The PDK used here is ASAP7 with modified .lib files: the timing, capacitance and power values were changed, while the .lef, .gds and wire RC files are unchanged. All results below are for the modified .lib, and differ from what the original PDK gives.

==> src/rtl/io_input.sv <==
// Board-input conditioner: two-flop synchronisers plus per-bit debounce for slide switches
// and push keys, with registered one-cycle press/release pulses for the keys.
module io_input #(
    parameter int NUM_SW          = 10,
    parameter int NUM_KEY         = 4,
    parameter int KEY_ACTIVE_LOW  = 1,
    parameter int DEBOUNCE_CYCLES = 500000,
    parameter int CNT_W           = 20
) (
    input  logic               clk,
    input  logic               rst,
    input  logic [NUM_SW-1:0]  sw_in,
    input  logic [NUM_KEY-1:0] key_in,
    output logic [NUM_SW-1:0]  sw_out,
    output logic [NUM_KEY-1:0] key_level,
    output logic [NUM_KEY-1:0] key_press,
    output logic [NUM_KEY-1:0] key_release
);

    localparam int NB = NUM_SW + NUM_KEY;
    localparam logic [NUM_KEY-1:0] KEY_IDLE = (KEY_ACTIVE_LOW != 0) ? {NUM_KEY{1'b1}} : {NUM_KEY{1'b0}};
    localparam logic [CNT_W-1:0] CNT_LAST = CNT_W'(DEBOUNCE_CYCLES - 1);
    localparam logic [CNT_W-1:0] CNT_ONE  = CNT_W'(1);

    logic [NUM_SW-1:0]  sw_meta_q, sw_sync_q;
    logic [NUM_KEY-1:0] key_meta_q, key_sync_q;
    logic [NUM_KEY-1:0] key_sync_act;
    logic [NB-1:0]      sync_s;

    logic [NB-1:0]      stable_q, stable_d;
    logic [CNT_W-1:0]   cnt_q [NB];
    logic [CNT_W-1:0]   cnt_d [NB];
    logic [NUM_KEY-1:0] press_q, press_d;
    logic [NUM_KEY-1:0] release_q, release_d;

    // Key synchronisers reset to the pad's released level so reset release never looks like a press.
    always_ff @(posedge clk or posedge rst) begin
        if (rst) begin
            sw_meta_q  <= '0;
            sw_sync_q  <= '0;
            key_meta_q <= KEY_IDLE;
            key_sync_q <= KEY_IDLE;
        end else begin
            sw_meta_q  <= sw_in;
            sw_sync_q  <= sw_meta_q;
            key_meta_q <= key_in;
            key_sync_q <= key_meta_q;
        end
    end

    assign key_sync_act = (KEY_ACTIVE_LOW != 0) ? ~key_sync_q : key_sync_q;
    assign sync_s       = {key_sync_act, sw_sync_q};

    always_comb begin
        stable_d = stable_q;
        for (int i = 0; i < NB; i++) begin
            cnt_d[i] = '0;
            if (sync_s[i] != stable_q[i]) begin
                if (cnt_q[i] == CNT_LAST) begin
                    stable_d[i] = sync_s[i];
                end else begin
                    cnt_d[i] = cnt_q[i] + CNT_ONE;
                end
            end
        end
        // Pulses are registered alongside the level, so they coincide with its first new cycle.
        press_d   =  stable_d[NB-1:NUM_SW] & ~stable_q[NB-1:NUM_SW];
        release_d = ~stable_d[NB-1:NUM_SW] &  stable_q[NB-1:NUM_SW];
    end

    always_ff @(posedge clk or posedge rst) begin
        if (rst) begin
            stable_q  <= '0;
            press_q   <= '0;
            release_q <= '0;
            for (int i = 0; i < NB; i++) begin
                cnt_q[i] <= '0;
            end
        end else begin
            stable_q  <= stable_d;
            press_q   <= press_d;
            release_q <= release_d;
            for (int i = 0; i < NB; i++) begin
                cnt_q[i] <= cnt_d[i];
            end
        end
    end

    assign sw_out      = stable_q[NUM_SW-1:0];
    assign key_level   = stable_q[NB-1:NUM_SW];
    assign key_press   = press_q;
    assign key_release = release_q;

endmodule
==> config.mk <==
export PLATFORM = asap7
export DESIGN_NAME = io_input
export DESIGN_NICKNAME = d
export VERILOG_FILES = /design/src/rtl/io_input.sv
export SDC_FILE = /design/constraint.sdc
export NUM_CORES = 1
export LEC_CHECK = 0
export BC_NLDM_LIB_FILES = /design/modified/asap7sc7p5t_AO_RVT_FF_nldm_211120.lib /design/modified/asap7sc7p5t_INVBUF_RVT_FF_nldm_220122.lib /design/modified/asap7sc7p5t_OA_RVT_FF_nldm_211120.lib /design/modified/asap7sc7p5t_SIMPLE_RVT_FF_nldm_211120.lib /design/modified/asap7sc7p5t_SEQ_RVT_FF_nldm_220123.lib
export BUFFER_PORTS_ARGS = -buffer_cell BUFx2_ASAP7_75t_R
export CORE_MARGIN = 2
export CORE_UTILIZATION = 56
export CORNER = BC
export CTS_CLUSTER_DIAMETER = 30
export DETAILED_ROUTE_END_ITERATION = 8
export PLACE_DENSITY = 0.83
export SLEW_MARGIN = 30
export SYNTH_ARGS = -nofsm -noshare
export SYNTH_HDL_FRONTEND = slang
export SYNTH_SLANG_ARGS = --single-unit
==> constraint.sdc <==
# times in ps, capacitances in fF
create_clock -name clk -period 1390 [get_ports clk]
set_input_delay 278 -clock clk [delete_from_list [all_inputs] [get_ports clk]]
set_output_delay 278 -clock clk [all_outputs]
set_load 5 [all_outputs]
==> asap7_excerpts/config.mk <==
# Some lines of asap7/config.mk
# A value set with ?= is a default, which the design's own settings replace.
export DONT_USE_CELLS          = *x1p*_ASAP7* *xp*_ASAP7*
export DONT_USE_CELLS          += SDF* ICG*
export PLACE_DENSITY ?= 0.60
export MIN_ROUTING_LAYER       ?= M2
export MIN_CLK_ROUTING_LAYER   ?= M4
export MAX_ROUTING_LAYER       ?= M7
==> asap7_excerpts/tech.lef <==
# Some lines of asap7/lef/asap7_tech_1x_201209.lef
LAYER M1
  TYPE ROUTING ;
  DIRECTION VERTICAL ;
  PITCH 0.036 ;
  WIDTH 0.018 ;
END M1
LAYER M2
  TYPE ROUTING ;
  DIRECTION HORIZONTAL ;
  WIDTH 0.018 ;
  PITCH 0.045 0.036 ;
END M2
LAYER M3
  TYPE ROUTING ;
  DIRECTION VERTICAL ;
  PITCH 0.036 ;
  WIDTH 0.018 ;
END M3
LAYER M4
  TYPE ROUTING ;
  DIRECTION HORIZONTAL ;
  PITCH 0.048 ;
  WIDTH 0.024 ;
END M4
LAYER M5
  TYPE ROUTING ;
  DIRECTION VERTICAL ;
  PITCH 0.048 ;
  WIDTH 0.024 ;
END M5
LAYER M6
  TYPE ROUTING ;
  DIRECTION HORIZONTAL ;
  PITCH 0.064 ;
  WIDTH 0.032 ;
END M6
LAYER M7
  TYPE ROUTING ;
  DIRECTION VERTICAL ;
  PITCH 0.064 ;
  WIDTH 0.032 ;
  TYPE ROUTING ;
  DIRECTION VERTICAL ;
END M7
# Some lines of asap7/lef/asap7sc7p5t_28_R_1x_220121a.lef
SITE asap7sc7p5t
  CLASS CORE ;
  SIZE 0.054 BY 0.270 ;
END asap7sc7p5t
==> asap7_excerpts/setRC.tcl <==
# Some lines of asap7/setRC.tcl
# Resistance in kohm and capacitance in fF, per um of wire. Final timing uses extracted values instead.
set_layer_rc -layer M2 -resistance 4.62311E-02 -capacitance 1.84542E-01
set_layer_rc -layer M3 -resistance 3.63251E-02 -capacitance 1.53955E-01
set_layer_rc -layer M4 -resistance 2.03083E-02 -capacitance 1.89434E-01
set_layer_rc -layer M5 -resistance 1.93005E-02 -capacitance 1.71593E-01
set_layer_rc -layer M6 -resistance 1.18619E-02 -capacitance 1.76146E-01
set_layer_rc -layer M7 -resistance 1.25311E-02 -capacitance 1.47030E-01
set_wire_rc -signal -resistance 3.23151E-02 -capacitance 1.73323E-01
set_wire_rc -clock -resistance 5.13971E-02 -capacitance 1.44549E-01
==> asap7_excerpts/modified/cells.lib <==
/* modified .lib: these are not the original PDK's values */
/* Excerpt of the modified library that the flow read. Cells: for some kinds of gate, the type with
   the most instances after synthesis (run 1). It also covers part of the worst setup path after
   layout (run 1). Delay tables are given for some arcs of that path, cut to the rows and columns
   near its slews and loads. Further tables are examples, with their first few index points only.
   All files have the units and conditions of the first. Other cells, attributes and tables are
   omitted. */
/* /design/modified/asap7sc7p5t_AO_RVT_FF_nldm_211120.lib (modified) */
library (asap7sc7p5t_AO_RVT_FF_nldm_211120) {
  delay_model : table_lookup;
  capacitive_load_unit (1,ff);
  leakage_power_unit : "1pW";
  time_unit : "1ps";
  voltage_unit : "1V";
  nom_voltage : 0.77;
  lu_table_template (delay_template_7x7_x1) {
    variable_1 : input_net_transition;
    variable_2 : total_output_net_capacitance;
  }
  cell (AOI21x1_ASAP7_75t_R) {
    area : 0.11664;
    leakage_power () {
      value : 66.2499;
    }
    pin (Y) {
      direction : output;
      function : "(!A1 * !B) + (!A2 * !B)";
      timing () {
        related_pin : "A1";
        timing_sense : negative_unate;
        timing_type : combinational;
        cell_rise (delay_template_7x7_x1) {
          index_1 ("5, 10");
          index_2 ("0.36, 0.72, 1.44");
          values ( \
            "8.53444, 10.0162, 12.8396", \
            "9.87894, 11.5263, 14.3985" \
          );
        }
      }
    }
    pin (A1) {
      direction : input;
      capacitance : 1.37617;
      rise_capacitance : 1.35784;
      fall_capacitance : 1.37617;
    }
    pin (A2) {
      direction : input;
      capacitance : 1.20964;
      rise_capacitance : 1.20861;
      fall_capacitance : 1.20964;
    }
    pin (B) {
      direction : input;
      capacitance : 1.3782;
      rise_capacitance : 1.3782;
      fall_capacitance : 1.37543;
    }
  }
}
/* /design/modified/asap7sc7p5t_INVBUF_RVT_FF_nldm_220122.lib (modified) */
library (asap7sc7p5t_INVBUF_RVT_FF_nldm_211120) {
  lu_table_template (delay_template_7x7_x1) {
    variable_1 : input_net_transition;
    variable_2 : total_output_net_capacitance;
  }
  cell (BUFx2_ASAP7_75t_R) {
    area : 0.0729;
    leakage_power () {
      value : 59.1454;
    }
    pin (Y) {
      direction : output;
      function : "A";
      timing () {
        related_pin : "A";
        timing_sense : positive_unate;
        timing_type : combinational;
        cell_rise (delay_template_7x7_x1) {
          index_1 ("10, 20, 40");
          index_2 ("2.88, 5.76");
          values ( \
            "19.8515, 24.7347", \
            "23.0862, 27.9571", \
            "27.589, 32.4759" \
          );
        }
      }
    }
    pin (A) {
      direction : input;
      capacitance : 0.571272;
      rise_capacitance : 0.571272;
      fall_capacitance : 0.570939;
    }
  }
  cell (INVx1_ASAP7_75t_R) {
    area : 0.04374;
    leakage_power () {
      value : 26.093;
    }
    pin (Y) {
      direction : output;
      function : "!A";
      timing () {
        related_pin : "A";
        timing_sense : negative_unate;
        timing_type : combinational;
        cell_rise (delay_template_7x7_x1) {
          index_1 ("20, 40, 80");
          index_2 ("1.44, 2.88, 5.76");
          values ( \
            "10.9769, 15.2706, 22.494", \
            "14.6169, 20.3687, 29.0782", \
            "19.7507, 27.4179, 39.1431" \
          );
        }
      }
    }
    pin (A) {
      direction : input;
      capacitance : 0.587996;
      rise_capacitance : 0.587963;
      fall_capacitance : 0.587996;
    }
  }
}
/* /design/modified/asap7sc7p5t_OA_RVT_FF_nldm_211120.lib (modified) */
library (asap7sc7p5t_OA_RVT_FF_nldm_211120) {
  lu_table_template (delay_template_7x7_x1) {
    variable_1 : input_net_transition;
    variable_2 : total_output_net_capacitance;
  }
  cell (OAI21x1_ASAP7_75t_R) {
    area : 0.11664;
    leakage_power () {
      value : 94.3218;
    }
    pin (Y) {
      direction : output;
      function : "(!A1 * !A2) + (!B)";
      timing () {
        related_pin : "A1";
        timing_sense : negative_unate;
        timing_type : combinational;
        cell_rise (delay_template_7x7_x1) {
          index_1 ("5, 10, 20");
          index_2 ("0.72, 1.44");
          values ( \
            "8.69147, 10.8756", \
            "10.4077, 12.5576", \
            "13.2718, 15.9309" \
          );
        }
      }
    }
    pin (A1) {
      direction : input;
      capacitance : 1.02854;
      rise_capacitance : 1.02854;
      fall_capacitance : 1.01668;
    }
    pin (A2) {
      direction : input;
      capacitance : 0.895504;
      rise_capacitance : 0.894416;
      fall_capacitance : 0.895504;
    }
    pin (B) {
      direction : input;
      capacitance : 1.14448;
      rise_capacitance : 1.14396;
      fall_capacitance : 1.14448;
    }
  }
}
/* /design/modified/asap7sc7p5t_SIMPLE_RVT_FF_nldm_211120.lib (modified) */
library (asap7sc7p5t_SIMPLE_RVT_FF_nldm_250407) {
  lu_table_template (delay_template_7x7) {
    variable_1 : input_net_transition;
    variable_2 : total_output_net_capacitance;
  }
  power_lut_template (power_template_7x7) {
    variable_1 : input_transition_time;
    variable_2 : total_output_net_capacitance;
  }
  cell (AND3x1_ASAP7_75t_R) {
    area : 0.08748;
    cell_leakage_power : 76.0891;
    leakage_power () {
      value : 76.0891;
    }
    pin (Y) {
      direction : output;
      function : "(A * B * C)";
      timing () {
        related_pin : "A";
        timing_sense : positive_unate;
        timing_type : combinational;
        cell_rise (delay_template_7x7) {
          index_1 ("5, 10");
          index_2 ("0.72, 1.44");
          values ( \
            "16.3551, 19.0132", \
            "17.659, 20.3023" \
          );
        }
      }
      internal_power () {
        related_pin : "C";
        rise_power (power_template_7x7) {
          index_1 ("5, 10, 20");
          index_2 ("0.72, 1.44");
          values ( \
            "0.188305, 0.193419", \
            "0.182752, 0.187811", \
            "0.177601, 0.18091" \
          );
        }
      }
    }
    pin (A) {
      direction : input;
      capacitance : 0.542257;
      rise_capacitance : 0.54151;
      fall_capacitance : 0.542257;
    }
    pin (B) {
      direction : input;
      capacitance : 0.508331;
      rise_capacitance : 0.508331;
      fall_capacitance : 0.499059;
    }
    pin (C) {
      direction : input;
      capacitance : 0.535696;
      rise_capacitance : 0.535696;
      fall_capacitance : 0.525787;
    }
  }
  cell (NAND2x1_ASAP7_75t_R) {
    area : 0.08748;
    cell_leakage_power : 70.8321;
    leakage_power () {
      value : 70.8321;
    }
    pin (Y) {
      direction : output;
      function : "(!A) + (!B)";
      timing () {
        related_pin : "A";
        timing_sense : negative_unate;
        timing_type : combinational;
        cell_rise (delay_template_7x7) {
          index_1 ("5, 10, 20");
          index_2 ("0.72, 1.44");
          values ( \
            "10.9345, 13.7577", \
            "13.2455, 16.0856", \
            "17.335, 20.7142" \
          );
        }
      }
      internal_power () {
        related_pin : "B";
        rise_power (power_template_7x7) {
          index_1 ("5, 10, 20");
          index_2 ("0.72, 1.44, 2.88");
          values ( \
            "0.145036, 0.158571, 0.170955", \
            "0.132281, 0.144024, 0.157683", \
            "0.127772, 0.134797, 0.144222" \
          );
        }
      }
    }
    pin (A) {
      direction : input;
      capacitance : 0.776866;
      rise_capacitance : 0.776866;
      fall_capacitance : 0.752623;
    }
    pin (B) {
      direction : input;
      capacitance : 0.777996;
      rise_capacitance : 0.776837;
      fall_capacitance : 0.777996;
    }
  }
  cell (NOR2x1_ASAP7_75t_R) {
    area : 0.08748;
    cell_leakage_power : 53.2126;
    leakage_power () {
      value : 53.2126;
    }
    pin (Y) {
      direction : output;
      function : "(!A * !B)";
      timing () {
        related_pin : "A";
        timing_sense : negative_unate;
        timing_type : combinational;
        cell_rise (delay_template_7x7) {
          index_1 ("5, 10");
          index_2 ("0.72, 1.44");
          values ( \
            "6.10934, 7.81028", \
            "7.20671, 8.96194" \
          );
        }
      }
    }
    pin (A) {
      direction : input;
      capacitance : 1.20928;
      rise_capacitance : 1.16855;
      fall_capacitance : 1.20928;
    }
    pin (B) {
      direction : input;
      capacitance : 1.22565;
      rise_capacitance : 1.22565;
      fall_capacitance : 1.22348;
    }
  }
  cell (OR3x1_ASAP7_75t_R) {
    area : 0.08748;
    cell_leakage_power : 82.2716;
    leakage_power () {
      value : 82.2716;
    }
    pin (Y) {
      direction : output;
      function : "(A) + (B) + (C)";
      timing () {
        related_pin : "A";
        timing_sense : positive_unate;
        timing_type : combinational;
        cell_rise (delay_template_7x7) {
          index_1 ("5, 10");
          index_2 ("0.72, 1.44");
          values ( \
            "12.4819, 15.0826", \
            "14.2403, 16.8443" \
          );
        }
      }
    }
    pin (A) {
      direction : input;
      capacitance : 0.490271;
      rise_capacitance : 0.490271;
      fall_capacitance : 0.48935;
    }
    pin (B) {
      direction : input;
      capacitance : 0.45989;
      rise_capacitance : 0.451095;
      fall_capacitance : 0.45989;
    }
    pin (C) {
      direction : input;
      capacitance : 0.484701;
      rise_capacitance : 0.474872;
      fall_capacitance : 0.484701;
    }
  }
  cell (TIEHIx1_ASAP7_75t_R) {
    area : 0.04374;
    cell_leakage_power : 0.942682;
    leakage_power () {
      value : 0.942682;
    }
    pin (H) {
      direction : output;
      function : "1";
    }
  }
  cell (XOR2x2_ASAP7_75t_R) {
    area : 0.16038;
    cell_leakage_power : 156.143;
    leakage_power () {
      value : 156.143;
    }
    pin (Y) {
      direction : output;
      function : "(A * !B) + (!A * B)";
      timing () {
        related_pin : "A";
        timing_sense : non_unate;
        timing_type : combinational;
        cell_rise (delay_template_7x7) {
          index_1 ("5, 10");
          index_2 ("1.44, 2.88, 5.76");
          values ( \
            "21.1238, 23.4879, 27.5124", \
            "22.4656, 24.8335, 28.8571" \
          );
        }
      }
    }
    pin (A) {
      direction : input;
      capacitance : 0.91616;
      rise_capacitance : 0.845221;
      fall_capacitance : 0.91616;
    }
    pin (B) {
      direction : input;
      capacitance : 0.995201;
      rise_capacitance : 0.995201;
      fall_capacitance : 0.989184;
    }
  }
}
/* /design/modified/asap7sc7p5t_SEQ_RVT_FF_nldm_220123.lib (modified) */
library (asap7sc7p5t_SEQ_RVT_FF_nldm_220123) {
  lu_table_template (delay_template_7x7) {
    variable_1 : input_net_transition;
    variable_2 : total_output_net_capacitance;
  }
  power_lut_template (passive_power_template_7x1) {
    variable_1 : input_transition_time;
  }
  cell (DFFASRHQNx1_ASAP7_75t_R) {
    area : 0.37908;
    leakage_power () {
      value : 146.817;
    }
    pin (QN) {
      direction : output;
      function : "IQN";
      timing () {
        related_pin : "CLK";
        timing_sense : non_unate;
        timing_type : rising_edge;
        cell_fall (delay_template_7x7) {
          index_1 ("10, 20");
          index_2 ("1.44, 2.88");
          values ( \
            "54.991, 63.2658", \
            "58.6538, 66.9398" \
          );
        }
      }
    }
    pin (CLK) {
      direction : input;
      capacitance : 0.367301;
      rise_capacitance : 0.367301;
      fall_capacitance : 0.367159;
      internal_power () {
        when : "(!D * !RESETN * !SETN * !QN)";
        rise_power (passive_power_template_7x1) {
          index_1 ("5, 10, 20");
          values ( \
            "0.217425, 0.214279, 0.211232" \
          );
        }
      }
    }
    pin (D) {
      direction : input;
      capacitance : 0.455103;
      rise_capacitance : 0.455103;
      fall_capacitance : 0.452973;
    }
    pin (RESETN) {
      direction : input;
      capacitance : 0.586124;
      rise_capacitance : 0.586124;
      fall_capacitance : 0.584221;
    }
    pin (SETN) {
      direction : input;
      capacitance : 0.850056;
      rise_capacitance : 0.84834;
      fall_capacitance : 0.850056;
    }
    ff (IQN,IQNN) {
      clear : "!SETN";
      clocked_on : "CLK";
      next_state : "!D";
      preset : "!RESETN";
    }
  }
}
# results with the modified .lib
# Use of the excerpt's cells after synthesis (run 1)
# cell_type n total_area_um2
set synth_cells_by_type {}
lappend synth_cells_by_type {DFFASRHQNx1 330 125.096}
lappend synth_cells_by_type {AND3x1 202 17.671}
lappend synth_cells_by_type {NAND2x1 167 14.609}
lappend synth_cells_by_type {INVx1 109 4.768}
lappend synth_cells_by_type {OR3x1 98 8.573}
lappend synth_cells_by_type {OAI21x1 63 7.348}
lappend synth_cells_by_type {XOR2x2 56 8.981}
lappend synth_cells_by_type {BUFx2 36 2.624}
lappend synth_cells_by_type {NOR2x1 18 1.575}
lappend synth_cells_by_type {AOI21x1 5 0.583}
lappend synth_cells_by_type {TIEHIx1 1 0.044}
lappend synth_cells_by_type {{other types (17)} 336 34.263}
lappend synth_cells_by_type {{all cells} 1421 226.136}

# Slew, load and delay along the final worst setup path (run 1)
# Extracted parasitics: loads include the wires, and delays are computed at the effective capacitance, not at the whole load.
dict set report layout_launch {
  path_type {register to output}
  launch_clk_at_ps 86.2
}
# cell_type pins edge_in_out wire_delay_in_ps in_slew_ps fanout load_fF arc_delay_ps
set layout_arcs {}
lappend layout_arcs {DFFASRHQNx1 CLK->QN rise->fall 0.0 13.6 3 2.40 61.8}
lappend layout_arcs {INVx1 A->Y fall->rise 0.2 32.5 3 1.97 15.1}
lappend layout_arcs {BUFx2 A->Y rise->rise 0.1 19.0 1 5.31 26.6}
dict set report layout_capture {
  arrival_ps 190.5
  required_ps 1112.0
  setup_slack_ps 921.5
}

# results with the modified .lib
==> out/metrics.yaml, run 1 <==
finalWorstSetupSlack_ps: 922
p_per_area_nw_per_um2: 1620
diodes: 0
worstSetupPathType: "reg -> out"
hold_depth: 1
dpl.hpwl_microns: 2290
final_max_slew_viol_count: 0
dieArea_sq_um: 581
synth_cell_types: 28
cp.required_ps: 1112
wl_per_cell_microns: 1.75
r2r-end: "cnt_q[218]"
cts_htree_levels: 2
maxCapViolations: 0
worstPathMaxFanout: 3
totalWireLength_microns: 3420
min-delay-start: "sw_meta_q[6]"
ir_drop_mv: 0.733
grt_overflow: 0
yosysWarnings: 1
worst_pin_slew_ps: 207
synth_simple_gate_area_share_pct: 31.1
grt_pass1_wl_microns: 5780
cts_made_buffers: 35
insertion_delay_ps: 87
root_buffer: "BUFx4"
placementRows: 73
fin_skew_ps: 5.65
hold_viol: 0
status: "completed"
hold-path-endpoint: "sw_sync_q[6]"
clk_transition_reported_paths_ps: 15
track_usage_pct: 6.97
regToRegSetupSlack_ps: 1083
r2r-start: "cnt_q[200]"
finalSetupViolCount: 0
synth_seq_cells: 330
drive_above_1_share_pct: 18.3
cp-start-kind: "register"
die_h_microns: 24.1
post_synth.cell_area_avg_sq_um: 0.159
grt_max_degree: 124
netlist_area_sq_um: 226
antenna_left: 0
yosysSeqAreaShare_pct: 55.3
startpoint: "stable_q[13]"
cts_resized: 0
wl_m4_microns: 293
ios: 38
syn2layout_area_growth_pct: 11.9
drtIter0Drc: 424
m2_length_microns: 1290
drt-vias-per-instance: 7.17
rr_worst_depth: 5
gp_congestion: 0.550
cts.sink_count: 330
first_pass_iters: 4
core-area_sq_um: 395
p_leak_nw: 104
finalCritPeriodShare_pct: 33.7
synth_compound_area_share_pct: 4.97
post-route-drc-count: 0
num_vias: 14000
endpoint_kind: "primary output"
grt_pass1_vias: 12900
cts-hold-fix-buffers: 0
port_buffers: 37
cts_tree: "done"
slew_headroom_pct: 35.2
arrival_ps: 190
tns_ps: 0
cts_setup_buffers: 0
dpl_worst_slack_ps: 868
hp-class: "reg -> reg"
synth_adder_area_share_pct: 0
max-clock-path-buffers: 3
rsz0062_at_grt: "false"
floorplan.initialDensity_pct: 57.3
synth-xor-area-share_pct: 5.04
fillers: 1949
die_w_microns: 24.1
wl_m3_microns: 1770
syn_inst: 1421
synth_comb_area_leader: "simple AND/OR/NAND/NOR gates"
fin_nets: 1800
post-route-min-period_ps: 468
max_freq_ghz: 2.13
==> worst max path at each step <==
stage               endpoint  slack [ps]
4_1_cts         key_level[1]         917
5_1_grt         key_level[1]         910
6_report        key_level[3]         922
3_3_place_gp      cnt_q[127]         871
2_1_floorplan  key_meta_q[0]         481
3_5_place_dp      cnt_q[120]         868
==> flip-flops by register name, summed over array words and instances (netlist names) <==
| name | flops |
|---|---|
| key_sync_q | 4 |
| key_meta_q | 4 |
| key_release | 4 |
| key_press | 4 |
| sw_meta_q | 10 |
| stable_q | 14 |
| sw_sync_q | 10 |
| cnt_q | 280 |
==> power by group <==
group	leakage [nW]	internal [W]	switching, W
registers	25.9	0.000138	0.00000555
logic	73.1	0.00000739	0.0000189
clock network	4.87	0.000139	0.000100
==> layer usage <==
layer | up-vias | part of all wire (%) | GRT usage [%]
M7 | - | 0 | 0
M6 | 0 | 0 | 0
M5 | 0 | 1.8 | 1.22
M4 | 68 | 8.6 | 2.06
M3 | 684 | 52 | 14.4
M2 | 7953 | 38 | 16.4
M1 | 5282 | - | -
==> final cells by class <==
cell class,instances,area [sq um],share of cell area [%]
flip-flops and latches,330,125,49.4
clock inverters,1,0.0729,0.0288
repair buffers,39,2.93,1.16
inverters,109,4.81,1.90
multi-input cells,939,93.0,36.7
well taps,146,4.26,1.68
tie cells,330,14.4,5.71
clock buffers,57,8.41,3.33
==> logic make-up (layout without fill, tap and decap cells) <==
| family | after synthesis | after routing |
|---|---|---|
| XOR/XNOR | 71 | 71 |
| flip-flops | 330 | 330 |
| other | 1 | 330 |
| AND/OR/NAND/NOR | 770 | 770 |
| AO/OA/AOI/OAI | 98 | 98 |
| buffers and inverters | 151 | 206 |
==> worst max-delay path: stages (launching register included) <==
cell,delay (ps)
DFFASRHQNx1,62
INVx1,15
BUFx2,27
==> layout by cell type, fill, tap and decap left out, types with 56 or more instances in the layout <==
cell type    instances
AND3x1             202
OR2x2               56
XOR2x2              56
AND2x2              75
OR3x1               98
NAND2x1            167
DFFASRHQNx1        330
OR4x1               84
OAI21x1             63
TIEHIx1            330
INVx1              108
==> synthesized netlist by cell type <==
cell type | n | area [sq um]
BUFx3 | 4 | 0.350
BUFx6f | 2 | 0.292
XNOR2x2 | 15 | 2.41
AND2x4 | 1 | 0.146
NAND2x1 | 167 | 14.6
AOI211x1 | 1 | 0.175
DFFASRHQNx1 | 330 | 125
OR5x1 | 33 | 3.85
XOR2x2 | 56 | 8.98
TIEHIx1 | 1 | 0.0437
AND4x1 | 24 | 2.45
AND3x1 | 202 | 17.7
OA21x2 | 15 | 1.53
OR2x4 | 1 | 0.117
OR3x1 | 98 | 8.57
OR2x2 | 56 | 4.90
BUFx2 | 36 | 2.62
AOI21x1 | 5 | 0.583
AND5x1 | 9 | 1.05
AND2x2 | 75 | 6.56
NOR2x1 | 18 | 1.57
AO21x1 | 1 | 0.0875
OA211x2 | 13 | 1.52
OAI21x1 | 63 | 7.35
INVx1 | 109 | 4.77
NOR3x1 | 1 | 0.160
OR4x1 | 84 | 8.57
OR3x2 | 1 | 0.102
==> per-stage QoR <==
step	power, W	cells	hold WS [ps]	utilization [%]	instance area [sq um]
finish	0.000409	1951	35.2	64.1	253
global route	0.000426	1951	37.4	64.1	253
CTS	0.000412	1951	36.4	64.1	253
detailed placement	0.000173	1893	38.3	61.9	244
global placement	0.000172	1893	37.9	61.9	244
floorplan	0.000170	1750	37.8	-	241
Power figures use the tool's default switching activity.
==> run 2: changes to the inputs <==
- PLACE_DENSITY: 0.83 -> 0.86
- clock period: 1390 -> 410 ps (I/O delays scaled with it)
# results with the modified .lib
==> run 2 against run 1 <==
Against the previous run: clock skew is 0.30 ps higher; critical path depth rose by 3; combinational power rose to 3.6 times the previous value; core utilization increased by 0.61 points; critical path type is now reg -> reg.
==> out/metrics.yaml, run 2 (same netlist as run 1, synthesis figures left out) <==
maxCapViolations: 0  # unchanged
wl_per_cell_microns: 1.77  # +1.2%
final_cell_mix: "DFFASRHQNx1 (330), TIEHIx1 (330), AND3x1 (202)"
finalCritPeriodShare_pct: 74.6
syn2layout_area_growth_pct: 12.9
dpl_worst_slack_ps: 109  # -758 ps
first_pass_iters: 4  # unchanged
floorplan.initialDensity_pct: 57.3  # unchanged
drtIter0Drc: 323  # -24%
hold_viol: 0  # unchanged
slowest_stage: "OR5x1"
root_buffer: "BUFx4"
place_inst: 1897  # +0.21%
cpLargestDelayFamily: "simple AND/OR/NAND/NOR gates"
status: "completed"
rsz0062_at_grt: "false"
grt_max_degree: 131  # +5.6%
placementRows: 73  # unchanged
drt-vias-per-instance: 7.17  # about the same
drive_above_1_share_pct: 19.7  # +1.4 points
dieArea_sq_um: 581  # unchanged
totalPowerFinal_w: 0.00140  # +240%
worstSetupPathType: "reg -> reg"
cp-start-kind: "register"
top_register: "cnt_q"
core-area_sq_um: 395  # unchanged
insertion_delay_ps: 87  # about the same
slew_headroom_pct: 31.7  # -3.5 points
diodes: 0  # unchanged
fin_skew_ps: 5.95  # +0.302 ps
port_buffers: 37  # unchanged
final_max_slew_viol_count: 0  # unchanged
slowest_delay_ps: 73  # +11 ps
die_h_microns: 24.1  # unchanged
finalWorstSetupSlack_ps: 104  # -817 ps
dpl.hpwl_microns: 2380  # +3.9%
placed_area_sq_um: 245  # +0.17%
totalWireLength_microns: 3510  # +2.8%
arrival_ps: 373  # +183 ps
grt_pass1_wl_microns: 6010  # +4.0%
grt_pass1_vias: 13400  # +3.5%
die_w_microns: 24.1  # unchanged
ios: 38  # unchanged
cts_made_buffers: 35  # unchanged
max-clock-path-buffers: 3  # unchanged
fin_nets: 1828  # +1.6%
post-route-drc-count: 0  # unchanged
fin_area_sq_um: 255  # +0.95%
post-route-min-period_ps: 306
track_usage_pct: 7.25  # +0.28 points
tns_ps: 0  # unchanged
cts.sink_count: 330  # unchanged
instances_no_fill: 1982  # +1.6%
endpoint_kind: "register"
worstPathMaxFanout: 11  # +8
crit_top_cell: "OR5x1"
cp.required_ps: 477  # -635 ps
ir_drop_mv: 2.17  # +200%
antenna_left: 0  # unchanged
num_vias: 14200  # +1.7%
gp_congestion: 0.558  # +1.4%
max_freq_ghz: 3.27
top_regs: "cnt_q x280, stable_q x14"
cts_htree_levels: 2  # unchanged
grt_overflow: 0  # unchanged
worst_pin_slew_ps: 219  # +11.3 ps
worstPathCellList: "OR5x1 > OR5x1 > OR4x1 > NAND2x1 > OA211x2"
finalSetupViolCount: 0  # unchanged
hp-class: "in -> async"
crit_buf_inv: 0  # -2
p_leak_nw: 105  # +1.0%
p_per_area_nw_per_um2: 5500  # +240%
largest_reg_flops: 280  # unchanged
cts_tree: "done"
clk_transition_reported_paths_ps: 13  # about the same
-- run 2: changes by cell type in the layout (fill, tap and decap cells not counted), sizes merged --
cell  previous run  this run
INV            110       111
BUF             96       126
-- run 2: per-layer routing --
metal / global-route usage [%] / vias to the layer above / routed length [microns]
M3: 15.2 / 718 / 1850
M6: 0 / 0 / 0
M7: 0 / - / 0
M5: 1.66 / 0 / 85
M1: - / 5341 / -
M2: 16.8 / 8079 / 1290
M4: 1.67 / 80 / 281
-- run 2: area by class of cell --
class / count / area (sq um)
multi-input cells: 939 / 93.0
clock inverters: 2 / 0.146
well taps: 146 / 4.26
clock buffers: 59 / 8.57
inverters: 109 / 4.83
fillers: 1893 / 139
tie cells: 330 / 14.4
repair buffers: 67 / 5.09
flip-flops and latches: 330 / 125
-- run 2: through the flow --
stage	util (%)	hold WS, ps
2_1_floorplan	-	37.8
3_3_place_gp	62.0	38.0
3_5_place_dp	62.0	38.3
4_1_cts	64.5	0.111
5_1_grt	64.7	0.0845
6_report	64.7	2.94
-- run 2: where the power goes --
part	internal (W)	leakage (nW)	switching, W
clock network	0.000474	4.96	0.000348
logic	0.0000298	74.0	0.0000660
registers	0.000469	25.9	0.0000186
total	0.000972	105	0.000433
-- run 2: what timing repair did --
| item | CTS | global route |
|---|---|---|
| hold endpoints to repair | 14 | 10 |
| setup buffers | 0 | 0 |
| hold buffers | 14 | 10 |
| setup endpoints to repair | 0 | 0 |
| resized for setup | 0 | 0 |
-- run 2: path summary, 6_finish.rpt --
| kind | start | endpoint | slack [ps] | cells past startpoint |
|---|---|---|---|---|
| max | cnt_q[20] | cnt_q[35] | 104 | 5 |
| min | rst | cnt_q[168] | 3 | 2 |
| max reg2reg | cnt_q[20] | cnt_q[35] | 104 | 5 |
| min reg2reg | sw_meta_q[9] | sw_sync_q[9] | 36 | 1 |
| max in group asynchronous | rst | key_press[0] | 279 | 3 |
| min in group clk | sw_in[1] | sw_meta_q[1] | 7 | 2 |
==> run 3: changes to the inputs <==
- ABC_AREA: unset -> 1
- PLACE_DENSITY: 0.86 -> 0.83
- clock period: 410 -> 315 ps (I/O delays scaled with it)
# results with the modified .lib
==> run 3 against run 2 <==
Against the previous run: the flow now finishes with violations (negative hold slack); largest power group unchanged; die area is 14% higher; largest cell class is now multi-input combinational cells; highest routed layer unchanged; global-route usage fell by 0.21 points; critical path depth down 3; non-clock buffer count is 4 higher.
==> out/metrics.yaml, run 3 <==
p_comb_share_pct: 8.1  # +1.3 points
rr_worst_depth: 7  # +2
power.switching_w: 0.000574  # +33%
totalPowerFinal_w: 0.00172  # +22%
fin_hold_ws_ps: -3.78  # -6.73 ps
netlist_area_sq_um: 265  # +17%
top_regs: "cnt_q x280, stable_q x14"
synth_cell_types: 26  # -7.1%
yosysSeqAreaShare_pct: 47.3  # -8.0 points
cts.sink_count: 330  # unchanged
top_register: "cnt_q"
synth.most_common_cell: "NOR2x1"
largest_reg_flops: 280  # unchanged
cts_tree: "done"
fin_nets: 2274  # +24%
m3_usage_pct: 15.2  # -0.025 points
dieArea_sq_um: 662  # +14%
slew_headroom_pct: 51.7  # +20 points
use_m2_pct: 16.7  # -0.087 points
p_leak_nw: 120  # +14%
totalWireLength_microns: 3860  # +10%
dpl.hpwl_microns: 2870  # +21%
drt-vias-per-instance: 6.51  # -9.2%
rsz0062_at_grt: "false"
antenna_left: 0  # unchanged
place_inst: 2368  # +25%
max-clock-path-buffers: 3  # unchanged
floorplan.initialDensity_pct: 57.3  # about the same
cp.required_ps: 252  # -225 ps
finalCritPeriodShare_pct: 79.4
async_flop_share_pct: 100  # unchanged
track_usage_pct: 7.04  # -0.21 points
core-area_sq_um: 462  # +17%
cts_htree_levels: 1  # -1
final_common_cell: "NOR2x1"
synthTopCellsByCount: "NOR2x1 (369), DFFASRHQNx1 (330), INVx1 (277), NAND2x1 (235), AND3x1 (173)"
switching_share_pct: 33.4  # +2.6 points
root_buffer: "BUFx8"
tns_ps: 0  # unchanged
final_cell_mix: "NOR2x1 (369), DFFASRHQNx1 (330), TIEHIx1 (330)"
yosys.area.top_type: "DFFASRHQNx1"
arrival_ps: 187  # -186 ps
grt_util_m4_pct: 1.32  # -0.34 points
cp-start-kind: "register"
p_int_w: 0.00114  # +18%
wl_m4_microns: 246  # -12%
worstSetupPathType: "reg -> out"
hp-class: "in -> async"
drtIter0Drc: 325  # +0.62%
m2_length_microns: 1500  # +16%
yosysTopAreaCellShare_pct: 47.3  # -8.0 points
clk_transition_reported_paths_ps: 18  # +5 ps
synth_seq_cells: 330  # unchanged
final_max_slew_viol_count: 0  # unchanged
regToRegSetupSlack_ps: 82  # -22 ps
wl_m3_microns: 2060  # +11%
insertion_delay_ps: 80  # -7 ps
p_per_area_nw_per_um2: 5830  # +6.0%
worst_pin_slew_ps: 155  # -64.1 ps
grt_max_degree: 115  # -12%
die_w_microns: 25.7  # +6.8%
placementRows: 79  # +8.2%
finalSetupViolCount: 0  # unchanged
first_pass_iters: 4  # unchanged
post-route-drc-count: 0  # unchanged
cts_resized: 0  # unchanged
ys_top_cells_by_area: "DFFASRHQNx1 (47%), NOR2x1 (12%), NAND2x1 (7.8%), AND3x1 (5.7%), INVx1 (4.6%)"
grt_pass1_wl_microns: 6730  # +12%
drive_above_1_share_pct: 14.2  # -5.6 points
diodes: 0  # unchanged
violations: "negative hold slack"
r2r-end: "cnt_q[197]"
post_synth.cell_area_avg_sq_um: 0.142  # -11%
wl_per_cell_microns: 1.59  # -10%
top_usage_layer: "M2"
maxCapViolations: 0  # unchanged
cts-hold-fix-buffers: 29  # +15
p_clk_share_pct: 55.5  # -3.0 points
port_buffers: 37  # unchanged
grt_pass1_vias: 15000  # +12%
grt_overflow: 0  # unchanged
syn_inst: 1858  # +31%
max_freq_ghz: 4.00
instances_no_fill: 2426  # +22%
hold_viol: 2  # +2
yosys_most_used_dff: "DFFASRHQNx1"
worstPathMaxFanout: 4  # -7
cts_setup_buffers: 0  # unchanged
status: "complete, but fails checks"
ir_drop_mv: 7.50  # +250%
endpoint_kind: "primary output"
power_frac_seq_pct: 36.4  # +1.7 points
fin_skew_ps: 8.60  # +2.65 ps
post-route-min-period_ps: 250
num_vias: 15800  # +11%
syn2layout_area_growth_pct: 11.3
ios: 38  # unchanged
cts_made_buffers: 17  # -51%
yosysWarnings: 1  # unchanged
gp_congestion: 0.551  # -1.2%
die_h_microns: 25.7  # +6.8%
r2r-start: "cnt_q[180]"
run 3: power by group through the flow:
stage               Clock, W  Combinational [W]  Sequential, W
floorplan                  0           0.000111       0.000641
global placement           0           0.000129       0.000641
detailed placement         0           0.000130       0.000642
CTS                 0.000972           0.000138       0.000627
global route         0.00101           0.000151       0.000627
finish              0.000954           0.000139       0.000626
run 3: critical path, stage by stage (launching register included):
cell         delay, ps
DFFASRHQNx1         68
INVx1               14
BUFx2               26
run 3: logic make-up after synthesis:
logic type      share of synthesized area [%]
compound gates                           5.23
xor+xnor                                 5.27
buf+inv                                  5.20
flops                                    47.3
other cells                            0.0165
simple gates                             37.0
run 3: metal layers:
layer  share of wire [%]  vias up
M7                     0        -
M6                     0        0
M5                   1.6        0
M4                   6.4       47
M3                    53      579
M2                    39     8912
M1                     -     6257
run 3: cell type report:
| cell class | instances | area [sq um] |
|---|---|---|
| Tie cell | 330 | 14.4 |
| Timing Repair Buffer | 71 | 5.66 |
| Tap cell | 158 | 4.61 |
| Fill cell | 2270 | 167 |
| Clock buffer | 22 | 6.07 |
| Clock inverter | 7 | 0.612 |
| Inverter | 281 | 12.4 |
| Sequential cell | 330 | 125 |
| Multi-Input combinational cell | 1227 | 126 |
run 3: worst max-delay path by stage:
| stage | from | end | slack [ps] | cells past startpoint |
|---|---|---|---|---|
| floorplan | rst | key_meta_q[0] | 37 | 1 |
| global placement | cnt_q[105] | cnt_q[113] | 93 | 7 |
| detailed placement | cnt_q[105] | cnt_q[113] | 86 | 7 |
| CTS | stable_q[11] | key_level[1] | 60 | 2 |
| global route | stable_q[11] | key_level[1] | 57 | 2 |
| finish | stable_q[13] | key_level[3] | 65 | 2 |
run 3: stage by stage:
step / instance area (sq um) / util (%) / setup WS [ps]
after floorplan: 279 / - / 36.8
after global placement: 286 / 61.9 / 92.9
after detailed placement: 286 / 61.9 / 85.6
after CTS: 295 / 63.8 / 59.8
after global routing: 295 / 63.8 / 56.6
final: 295 / 63.8 / 64.9
